[config.mk]
export PLATFORM = asap7
export DESIGN_NAME = dram_arb_ctrl_flat
export DESIGN_NICKNAME = d
export VERILOG_FILES = /design/src/rtl/dram_arb_ctrl_if.sv /design/src/rtl/dram_arb_ctrl.sv /design/src/flat_wrapper.sv
export SDC_FILE = /design/constraint.sdc
export NUM_CORES = 1
export LEC_CHECK = 0
export BUFFER_PORTS_ARGS = -buffer_cell BUFx2_ASAP7_75t_R
export CAP_MARGIN = 20
export CORE_MARGIN = 0.75
export CORE_UTILIZATION = 53
export CORNER = TC
export DETAILED_ROUTE_END_ITERATION = 12
export PLACE_DENSITY_LB_ADDON = 0.25
export SLEW_MARGIN = 40
export SYNTH_ARGS = -nofsm -noshare
export SYNTH_HDL_FRONTEND = slang
export SYNTH_SLANG_ARGS = --single-unit
[constraint.sdc]
# times in ps, capacitances in fF
create_clock -name gclk -period 370 [get_ports gclk]
set_input_delay 74 -clock gclk [delete_from_list [all_inputs] [get_ports gclk]]
set_output_delay 74 -clock gclk [all_outputs]
set_load 5 [all_outputs]
[src/rtl/dram_arb_ctrl_if.sv]
// Requester-side handshake bundle for the DRAM arbiter: one write port and one read port.
interface dram_arb_ctrl_if #(
    parameter int DW = 8,
    parameter int AW = 8
);
    logic          wr_req;
    logic [AW-1:0] wr_addr;
    logic [DW-1:0] wr_data;
    logic          wr_ack;
    logic          rd_req;
    logic [AW-1:0] rd_addr;
    logic [DW-1:0] rd_data;
    logic          rd_valid;

    // Requester side drives requests and consumes completions
    modport master (
        output wr_req, wr_addr, wr_data, rd_req, rd_addr,
        input  wr_ack, rd_data, rd_valid
    );

    // Arbiter side consumes requests and drives completions
    modport slave (
        input  wr_req, wr_addr, wr_data, rd_req, rd_addr,
        output wr_ack, rd_data, rd_valid
    );
endinterface

[src/rtl/dram_arb_ctrl.sv]
// Arbitrates one write and one read requester onto a simple SRAM/DRAM-style
// memory port. Writes hold address/data for WR_SETUP cycles before a single
// wea strobe; reads wait RD_LAT cycles before sampling ddatain. All outputs
// come straight from flops, so every registered output is computed from the
// next state rather than the current one.
module dram_arb_ctrl #(
    parameter int DW        = 8,
    parameter int AW        = 8,
    parameter int WR_SETUP  = 1,
    parameter int RD_LAT    = 2,
    parameter int PRIO_MODE = 0
) (
    input  logic            gclk,
    input  logic            rst_n,
    dram_arb_ctrl_if.slave  bus,
    output logic            wea_o,
    output logic            busy_o,
    output logic [AW-1:0]   daddr_o,
    output logic [DW-1:0]   ddataout_o,
    input  logic [DW-1:0]   ddatain_i
);

    typedef enum logic [2:0] {
        IDLE,
        WSETUP,
        WSTROBE,
        RWAIT,
        RDONE
    } state_t;

    localparam logic [3:0] WS_LOAD = 4'((WR_SETUP > 0) ? (WR_SETUP - 1) : 0);
    localparam logic [3:0] RL_LOAD = 4'((RD_LAT > 0) ? (RD_LAT - 1) : 0);

    state_t        state_q, state_d;
    logic [3:0]    cnt_q, cnt_d;
    logic          lastRd_q, lastRd_d;
    logic          wea_q, wea_d;
    logic          wrAck_q, wrAck_d;
    logic          rdValid_q, rdValid_d;
    logic          busy_q, busy_d;
    logic [AW-1:0] daddr_q, daddr_d;
    logic [DW-1:0] ddataout_q, ddataout_d;
    logic [DW-1:0] rdData_q, rdData_d;
    logic          selWr, selRd;

    // Pick which pending request wins; lastRd_q breaks ties in round-robin mode
    always_comb begin
        selWr = 1'b0;
        if (PRIO_MODE == 0) begin
            selWr = bus.wr_req;
        end else if (PRIO_MODE == 1) begin
            selWr = bus.wr_req & ~bus.rd_req;
        end else begin
            selWr = bus.wr_req & (~bus.rd_req | lastRd_q);
        end
        selRd = bus.rd_req & ~selWr;
    end

    // State and output registers, cleared together so a reset aborts any transaction
    always_ff @(posedge gclk) begin
        if (!rst_n) begin
            state_q    <= IDLE;
            cnt_q      <= 4'd0;
            lastRd_q   <= 1'b1;
            wea_q      <= 1'b0;
            wrAck_q    <= 1'b0;
            rdValid_q  <= 1'b0;
            busy_q     <= 1'b0;
            daddr_q    <= '0;
            ddataout_q <= '0;
            rdData_q   <= '0;
        end else begin
            state_q    <= state_d;
            cnt_q      <= cnt_d;
            lastRd_q   <= lastRd_d;
            wea_q      <= wea_d;
            wrAck_q    <= wrAck_d;
            rdValid_q  <= rdValid_d;
            busy_q     <= busy_d;
            daddr_q    <= daddr_d;
            ddataout_q <= ddataout_d;
            rdData_q   <= rdData_d;
        end
    end

    // Next-state sequencing; the latency counter reaching zero ends the wait states
    always_comb begin
        state_d = state_q;
        case (state_q)
            IDLE: begin
                if (selWr) begin
                    state_d = (WR_SETUP == 0) ? WSTROBE : WSETUP;
                end else if (selRd) begin
                    state_d = RWAIT;
                end
            end
            WSETUP:  if (cnt_q == 4'd0) state_d = WSTROBE;
            WSTROBE: state_d = IDLE;
            RWAIT:   if (cnt_q == 4'd0) state_d = RDONE;
            RDONE:   state_d = IDLE;
            default: state_d = IDLE;
        endcase
    end

    // Next values for the registered outputs, latches and counter
    always_comb begin
        cnt_d      = cnt_q;
        lastRd_d   = lastRd_q;
        daddr_d    = daddr_q;
        ddataout_d = ddataout_q;
        rdData_d   = rdData_q;
        wea_d      = (state_d == WSTROBE);
        wrAck_d    = (state_d == WSTROBE);
        rdValid_d  = (state_d == RDONE);
        busy_d     = (state_d != IDLE);
        case (state_q)
            IDLE: begin
                if (selWr) begin
                    daddr_d    = bus.wr_addr;
                    ddataout_d = bus.wr_data;
                    cnt_d      = WS_LOAD;
                    lastRd_d   = 1'b0;
                end else if (selRd) begin
                    daddr_d  = bus.rd_addr;
                    cnt_d    = RL_LOAD;
                    lastRd_d = 1'b1;
                end
            end
            WSETUP: begin
                if (cnt_q != 4'd0) cnt_d = cnt_q - 4'd1;
            end
            RWAIT: begin
                if (cnt_q != 4'd0) begin
                    cnt_d = cnt_q - 4'd1;
                end else begin
                    rdData_d = ddatain_i;
                end
            end
            default: begin
                cnt_d = cnt_q;
            end
        endcase
    end

    assign wea_o        = wea_q;
    assign busy_o       = busy_q;
    assign daddr_o      = daddr_q;
    assign ddataout_o   = ddataout_q;
    assign bus.wr_ack   = wrAck_q;
    assign bus.rd_valid = rdValid_q;
    assign bus.rd_data  = rdData_q;

endmodule
[src/flat_wrapper.sv]
// flat-port wrapper written by rule: the top's interface ports become plain ports
module dram_arb_ctrl_flat 
#(
    parameter int DW        = 8,
    parameter int AW        = 8,
    parameter int WR_SETUP  = 1,
    parameter int RD_LAT    = 2,
    parameter int PRIO_MODE = 0
)
  (gclk, rst_n, wea_o, busy_o, daddr_o, ddataout_o, ddatain_i, bus_wr_req, bus_wr_addr, bus_wr_data, bus_rd_req, bus_rd_addr, bus_wr_ack, bus_rd_data, bus_rd_valid);
  dram_arb_ctrl_if #(.DW(DW), .AW(AW)) bus_i ();
  input  logic gclk;
  input  logic rst_n;
  output logic wea_o;
  output logic busy_o;
  output logic [AW-1:0] daddr_o;
  output logic [DW-1:0] ddataout_o;
  input  logic [DW-1:0] ddatain_i;
  input wire logic [$bits(bus_i.wr_req)-1:0] bus_wr_req;
  input wire logic [$bits(bus_i.wr_addr)-1:0] bus_wr_addr;
  input wire logic [$bits(bus_i.wr_data)-1:0] bus_wr_data;
  input wire logic [$bits(bus_i.rd_req)-1:0] bus_rd_req;
  input wire logic [$bits(bus_i.rd_addr)-1:0] bus_rd_addr;
  output wire logic [$bits(bus_i.wr_ack)-1:0] bus_wr_ack;
  output wire logic [$bits(bus_i.rd_data)-1:0] bus_rd_data;
  output wire logic [$bits(bus_i.rd_valid)-1:0] bus_rd_valid;
  assign bus_i.wr_req = bus_wr_req;
  assign bus_i.wr_addr = bus_wr_addr;
  assign bus_i.wr_data = bus_wr_data;
  assign bus_i.rd_req = bus_rd_req;
  assign bus_i.rd_addr = bus_rd_addr;
  assign bus_wr_ack = bus_i.wr_ack;
  assign bus_rd_data = bus_i.rd_data;
  assign bus_rd_valid = bus_i.rd_valid;
  dram_arb_ctrl #(.DW(DW), .AW(AW), .WR_SETUP(WR_SETUP), .RD_LAT(RD_LAT), .PRIO_MODE(PRIO_MODE)) u_core (.gclk(gclk), .rst_n(rst_n), .bus(bus_i), .wea_o(wea_o), .busy_o(busy_o), .daddr_o(daddr_o), .ddataout_o(ddataout_o), .ddatain_i(ddatain_i));
endmodule
==> reports/qor.txt, run 1 <==
Die ar. - 62.2 µm²
GRT Overall Usage - 0.0831
Leak - 23.7 nW
max-cap viol count - 0
hold_sp - bus_wr_data[3]
Seq/Total Area, Yosys - 0.445
Yosys top cell by area - DFFHQNx1
first-pass GRT wire length - 633 µm
Period Utilization, post-route - 0.708
CTS sink cnt - 33
pwr dens - 10000 nW/µm²
Hold Path Sink - u_core.ddataout_o[3]
Overflow after GRT - 0
most frequent cells in the layout - BUFx2 (68), DFFHQNx1 (33), INVx1 (32), OA211x2 (24), AO21x1 (17)
pin count of the biggest net entering global routing - 32
non-filler cells, final - 274
reg2reg end - u_core.bus.rd_data[7]
FP Rows - 23
max-slew violations - 0
insertion delay to the later sink of the worst-skew pair - 49 ps
Crit. End Element - flop
Worst Path Max Fanout - 17
Die Height - 7.89 µm
Critical Path RT - 407 ps
RR Startpoint - u_core.cnt_q[2]
worst hold path type - primary input to flop
share of layout cells above drive strength 1 - 0.518
worst-case clock skew - 3.43 ps
n_diodes - 0
Syn Nets - 206
WL/cell - 1.42 µm
Setup TNS - 0 ps
Worst-path clk slew - 28 ps
Post-CTS Resized - 0
library cells used by synthesis - 25
R2R setup slack - 108 ps
Synth area leaders - DFFHQNx1 (45%), OA211x2 (13%), AO21x1 (6.9%)
depth of the worst hold-timing path - 2
Area Overhead vs Synth - 25.1%
vias - 1589
WL M2 - 151 µm
Peak VDD IR - 0.00305 V
RSZ-0062 raised after global routing - false
DRT Pass-1 Iters - 2
H-Tree Depth - 2
buffer depth of the longest clock path - 2
CTS Buf Count - 5
setup repair bufs after CTS - 0
WL final - 388 µm
hold buffer count at CTS - 0
mean number of vias per cell - 5.80
layout net count - 265
Final Hold Fails - 0
Top Ports - 64
initial DRC count - 26
effective utilization at floorplan - 0.546
post-detail-place hpwl - 289 µm
#FFs+latches synth - 33
synthesized area - 21.6 µm²
Max Clk Rate - 3820 MHz
startpoint types - flop
fillers - 229
CTS tree - built
final period demand of the worst path - 262 ps
root buf cell - BUFx2
routed wl M4 - 45 µm
Final ANT Viol Nets - 0
area share of the largest cell type after synthesis - 0.445
vias in the first global route - 1531
most common cell after layout, fill and taps aside - BUFx2
RD Place Congestion - 0.496
relative slew slack - 0.557
status - complete, no violations
Avg Inst Size Synth - 0.127 µm²
R2R depth - 4
Die W - 7.89 µm
M3 WL post-DR - 169 µm
Syn Inst Count - 170
Setup CP Type - flop to flop
Worst-Margin Slew - 142 ps
core area - 39.6 µm²
DP Cell Count - 268
DRC - 0
# setup viols final - 0
CP Data Arrival Time - 299 ps
Buffers on Ports - 63
Yosys warnings - 1
final cells by class:
class	instances	area (µm²)	area share
multi-input combinational	93	9.42	0.348
clock buffer	6	0.569	0.0210
sequential	33	9.62	0.356
timing repair buffer	63	4.59	0.170
inverter	33	1.49	0.0550
tap	46	1.34	0.0496
metal layers:
| metal | share of wire | vias up | global-route usage |
|---|---|---|---|
| M1 | - | 676 | - |
| M2 | 0.39 | 790 | 0.174 |
| M3 | 0.44 | 96 | 0.149 |
| M4 | 0.12 | 27 | 0.0476 |
| M5 | 0.057 | 0 | 0.0406 |
| M6 | 0 | 0 | 0 |
| M7 | 0 | - | 0 |
power by group:
group | internal, mW | leakage (nW) | total (mW) | switching, mW
sequential | 0.122 | 7.39 | 0.128 | 0.00543
clock | 0.0251 | 0.648 | 0.0568 | 0.0317
combinational | 0.0398 | 15.6 | 0.0863 | 0.0464
total | 0.187 | 23.7 | 0.271 | 0.0836
through the flow:
step                      setup WS (ps)  instance area (µm²)  hold slack, ps  total power, mW  utilization
final                               108                 27.0            52.7            0.271        0.683
after CTS                           109                 27.0            51.6            0.272        0.683
after global routing               98.3                 27.0            49.4            0.279        0.683
after global placement              113                 26.5            68.4            0.218        0.669
after detailed placement            109                 26.5            68.4            0.219        0.669
after floorplan                     136                 21.6            65.1            0.201            -
cell usage after synthesis:
cell,number
INVx1,32
AND5x1,1
NAND2x1,12
BUFx6f,1
OR5x1,1
XNOR2x2,1
OA21x2,4
OR3x1,2
OA211x2,24
AND4x1,3
AND3x4,1
AND3x1,2
INVx4,1
DFFHQNx1,33
BUFx2,8
AO21x1,17
AO32x1,1
OR2x2,8
AND2x2,10
BUFx12f,1
NOR2x1,2
BUFx3,1
AOI21x1,2
AOI221x1,1
OAI21x1,1
worst max path at each step:
stage | slack [ps] | to | start
after floorplan | 136 | u_core.bus.rd_data[3] | u_core.bus.rd_valid
after global placement | 113 | u_core.daddr_o[2] | bus_wr_req
after detailed placement | 109 | u_core.daddr_o[6] | bus_wr_req
after CTS | 109 | u_core.bus.rd_data[7] | u_core.cnt_q[0]
after global routing | 98 | u_core.bus.rd_data[1] | u_core.cnt_q[2]
final | 108 | u_core.bus.rd_data[7] | u_core.cnt_q[2]
cell families (layout without fill, tap and decap cells):
kind of cell    count (synthesis)  in the layout  synth area share
compound gates                 50             50             0.248
buf+inv                        44            102             0.119
simple gates                   42             42             0.180
flops                          33             33             0.445
xor+xnor                        1              1           0.00742
state kept, by name, summed over array words and instances (netlist names):
signal and flops:
u_core.daddr_o 8, u_core.cnt_q 4, u_core.bus.wr_ack 1, u_core.bus.rd_data 8, u_core.bus.rd_valid 1, u_core.busy_o 1
u_core.state_q 2, u_core.ddataout_o 8
critical path, cell delays in order, from the launching register on:
cell	delay [ps]
DFFHQNx1	70
NAND2x1	17
OR5x1	102
NAND2x1	27
OA211x2	30
No activity file was read; power rests on OpenSTA's default activity.
==> run 2, diff against run 1 <==
--- a/config.mk
+++ b/config.mk
@@ -8,7 +8,7 @@
 export BUFFER_PORTS_ARGS = -buffer_cell BUFx2_ASAP7_75t_R
 export CAP_MARGIN = 20
 export CORE_MARGIN = 0.75
-export CORE_UTILIZATION = 53
+export CORE_UTILIZATION = 50
 export CORNER = TC
 export DETAILED_ROUTE_END_ITERATION = 12
 export PLACE_DENSITY_LB_ADDON = 0.25
==> constraint.sdc (replaced) <==
# times in ps, capacitances in fF
create_clock -name gclk -period 260 [get_ports gclk]
set_input_delay 52 -clock gclk [delete_from_list [all_inputs] [get_ports gclk]]
set_output_delay 52 -clock gclk [all_outputs]
set_load 5 [all_outputs]
==> reports/qor.txt, run 2 (synthesis results as in run 1) <==
Setup TNS - 0 ps
Worst-path clk slew - 31 ps
vias in the first global route - 1624
mean number of vias per cell - 5.71
GRT Overall Usage - 0.0795
Top Ports - 64
routed wl M4 - 40 µm
dpl ws - 28.3 ps
post-detail-place hpwl - 291 µm
Final Hold Fails - 0
initial DRC count - 21
WL/cell - 1.39 µm
pin count of the biggest net entering global routing - 32
Setup CP Type - flop to flop
Worst Path Max Fanout - 14
M3 WL post-DR - 165 µm
RSZ-0062 raised after global routing - false
effective utilization at floorplan - 0.510
Final Worst Setup Slack - 22.0 ps
hold buffer count at CTS - 0
RD Place Congestion - 0.511
CTS sink cnt - 33
Switching Fraction - 0.306
Max Clk Rate - 4200 MHz
Die Height - 8.07 µm
WL final - 388 µm
Worst-Margin Slew - 93.7 ps
layout net count - 267
max-cap viol count - 0
hold slack - 27.8 ps
root buf cell - BUFx2
startpoint types - flop
most frequent cells in the layout - BUFx2 (68), DFFHQNx1 (33), INVx1 (32), OA211x2 (24), AO21x1 (17)
# setup viols final - 0
R2R setup slack - 22 ps
Leak - 24.2 nW
Critical Path RT - 308 ps
n_diodes - 0
combinational power share - 0.304
Power Total - 0.405 mW
CTS tree - built
Clk network pwr share - 0.247
core area - 42.3 µm²
relative slew slack - 0.707
Area Overhead vs Synth - 27.3%
Final ANT Viol Nets - 0
final period demand of the worst path - 238 ps
Internal Power - 0.281 mW
sw power - 0.124 mW
fillers - 246
FP Rows - 24
Flop pwr share - 0.449
max-slew violations - 0
Crit. End Element - flop
CP Data Arrival Time - 286 ps
insertion delay to the later sink of the worst-skew pair - 51 ps
Die W - 8.07 µm
Period Utilization, post-route - 0.915
Buffers on Ports - 63
H-Tree Depth - 2
setup repair bufs after CTS - 0
status - complete, no violations
WL M2 - 156 µm
share of layout cells above drive strength 1 - 0.526
DRC - 0
Overflow after GRT - 0
Peak VDD IR - 0.00295 V
CTS Buf Count - 5
worst-case clock skew - 4.28 ps
first-pass GRT wire length - 668 µm
worst hold path type - primary input to flop
vias - 1598
Post-CTS Resized - 0
Die ar. - 65.2 µm²
DRT Pass-1 Iters - 3
buffer depth of the longest clock path - 2
most common cell after layout, fill and taps aside - BUFx2
pwr dens - 14700 nW/µm²
run 2: changes by cell type in the layout (fill, tap and decap cells not counted), sizes merged:
cell | before | now
BUF | 69 | 73
run 2: per-layer routing:
metal	track usage	vias to the layer above	part of all wire
M3	0.138	93	0.43
M7	0	-	0
M6	0	0	0
M1	-	682	-
M5	0.0458	0	0.067
M4	0.0447	32	0.10
M2	0.165	791	0.40
run 2: critical path, stage by stage, from the launching register on:
cell and delay, ps:
DFFHQNx1 76, AND3x4 46, OAI21x1 42, OR2x2 34
OA211x2 34
run 2: worst paths after layout:
path / startpoint / to / cells past startpoint
max: u_core.bus.rd_valid / u_core.daddr_o[7] / 4
max reg2reg: u_core.bus.rd_valid / u_core.daddr_o[7] / 4
min reg2reg: u_core.state_q[1] / u_core.bus.wr_ack / 1
min: bus_wr_data[7] / u_core.ddataout_o[7] / 2
run 2: final cells by class:
class | count | area, µm² | share of cell area
timing repair buffer | 65 | 4.77 | 0.173
inverter | 33 | 1.49 | 0.0541
clock buffer | 8 | 0.802 | 0.0292
multi-input combinational | 93 | 9.42 | 0.343
tap | 48 | 1.40 | 0.0509
sequential | 33 | 9.62 | 0.350
run 2: power by group through the flow:
stage	Clock, mW	Sequential, mW	Combinational (mW)
after floorplan	0	0.187	0.0982
after global placement	0	0.188	0.123
after detailed placement	0	0.188	0.123
after CTS	0.100	0.182	0.124
after global routing	0.105	0.182	0.129
final	0.100	0.182	0.123
run 2: per-stage QoR:
| step | utilization | instances | cell area, µm² |
|---|---|---|---|
| 2_1_floorplan | - | 170 | 21.6 |
| 3_5_place_dp | 0.631 | 272 | 26.7 |
| 4_1_cts | 0.649 | 280 | 27.5 |
| 3_3_place_gp | 0.631 | 272 | 26.7 |
| 6_report | 0.649 | 280 | 27.5 |
| 5_1_grt | 0.649 | 280 | 27.5 |
==> run 3, diff against run 2 <==
--- a/config.mk
+++ b/config.mk
@@ -11,7 +11,9 @@
 export CORE_UTILIZATION = 50
 export CORNER = TC
 export DETAILED_ROUTE_END_ITERATION = 12
-export PLACE_DENSITY_LB_ADDON = 0.25
+export HOLD_SLACK_MARGIN = 2.0
+export PLACE_DENSITY = 0.81
+export RECOVER_POWER = 50
 export SLEW_MARGIN = 40
 export SYNTH_ARGS = -nofsm -noshare
 export SYNTH_HDL_FRONTEND = slang
==> reports/qor.txt, run 3 (synthesis results as in run 1) <==
H-Tree Depth - 2
Setup CP Type - flop to flop
max-slew violations - 0
FP Rows - 24
startpoint types - flop
initial DRC count - 21
worst-case clock skew - 4.62 ps
Final ANT Viol Nets - 0
M3 usage - 0.148
Die Height - 8.07 µm
hold_sp - ddatain_i[5]
Period Utilization, post-route - 0.927
Switching Fraction - 0.299
pwr dens - 14800 nW/µm²
Overflow after GRT - 0
Buffers on Ports - 63
Flop pwr share - 0.441
status - complete, no violations
worst hold path type - primary input to flop
RD Place Congestion - 0.516
Worst-path clk slew - 31 ps
fillers - 233
vias - 1663
RSZ-0062 raised after global routing - false
Worst Path Max Fanout - 14
GR peak layer - M2
Die W - 8.07 µm
RR Startpoint - u_core.bus.rd_valid
buffer depth of the longest clock path - 2
effective utilization at floorplan - 0.510
hold slack - 28.4 ps
Setup TNS - 0 ps
DP Cell Count - 273
M3 WL post-DR - 184 µm
hold buffer count at CTS - 0
insertion delay to the later sink of the worst-skew pair - 51 ps
Area Overhead vs Synth - 27.8%
Post-CTS Resized - 0
DRC - 0
DRT Pass-1 Iters - 3
final period demand of the worst path - 241 ps
WL M2 - 159 µm
Critical Path RT - 307 ps
most common cell after layout, fill and taps aside - BUFx2
post-detail-place hpwl - 315 µm
pin count of the biggest net entering global routing - 32
Leak - 24.4 nW
Worst-Margin Slew - 91.4 ps
first-pass GRT wire length - 668 µm
Crit. End Element - flop
CTS Buf Count - 5
setup repair bufs after CTS - 0
GR Util M2 - 0.167
# setup viols final - 0
WL/cell - 1.45 µm
WL final - 408 µm
GRT Overall Usage - 0.0805
Internal Power - 0.287 mW
max-cap viol count - 0
Max Clk Rate - 4150 MHz
sw power - 0.123 mW
Final Hold Fails - 0
root buf cell - BUFx2
n_diodes - 0
most frequent cells in the layout - BUFx2 (70), DFFHQNx1 (33), INVx1 (32), OA211x2 (24), AO21x1 (17)
GRT M4 Usage - 0.0365
combinational power share - 0.306
Top Ports - 64
CTS tree - built
CP Data Arrival Time - 288 ps
mean number of vias per cell - 5.92
layout net count - 268
relative slew slack - 0.714
vias in the first global route - 1590
Clk network pwr share - 0.253
core area - 42.3 µm²
non-filler cells, final - 281
routed wl M4 - 41 µm
Die ar. - 65.2 µm²
Peak VDD IR - 0.00343 V
CTS sink cnt - 33
share of layout cells above drive strength 1 - 0.528
worst setup path startpoint - u_core.bus.rd_valid
## run 3: routing by layer
metal | part of all wire | vias to the layer above
M1 | - | 684
M2 | 0.39 | 833
M3 | 0.45 | 110
M4 | 0.10 | 36
M5 | 0.059 | 0
M6 | 0 | 0
M7 | 0 | -
## run 3: power by group through the flow
stage	clock network, mW	logic [mW]	registers [mW]
after floorplan	0	0.0982	0.187
after global placement	0	0.125	0.187
after detailed placement	0	0.126	0.187
after CTS	0.105	0.126	0.181
after global routing	0.110	0.131	0.181
final	0.104	0.125	0.181
## run 3: through the flow
step	power, mW	setup slack, ps	cell area, µm²	util
detailed placement	0.313	24.9	26.8	0.633
floorplan	0.286	25.8	21.6	-
global placement	0.313	26.5	26.8	0.633
CTS	0.412	18.4	27.6	0.653
finish	0.410	19.0	27.6	0.652
global route	0.422	10.8	27.6	0.652
## run 3: final timing paths
kind                                               to  slack, ps  cells after the start
worst min register to register      u_core.bus.wr_ack         64                      1
worst min-delay path            u_core.bus.rd_data[5]         28                      2
worst max register to register      u_core.daddr_o[3]         19                      4
worst max-delay path                u_core.daddr_o[3]         19                      4
## run 3: layout make-up
cell class	instances	area, µm²	area share
Clock buffer	8	0.846	0.0306
Timing Repair Buffer	66	4.84	0.175
Multi-Input combinational cell	93	9.42	0.341
Sequential cell	33	9.62	0.348
Tap cell	48	1.40	0.0507
Inverter	33	1.49	0.0539
## run 3: critical path: stages (launching register included)
cell,delay [ps]
DFFHQNx1,75
AND3x4,47
OAI21x1,43
OR2x2,34
OA211x2,35
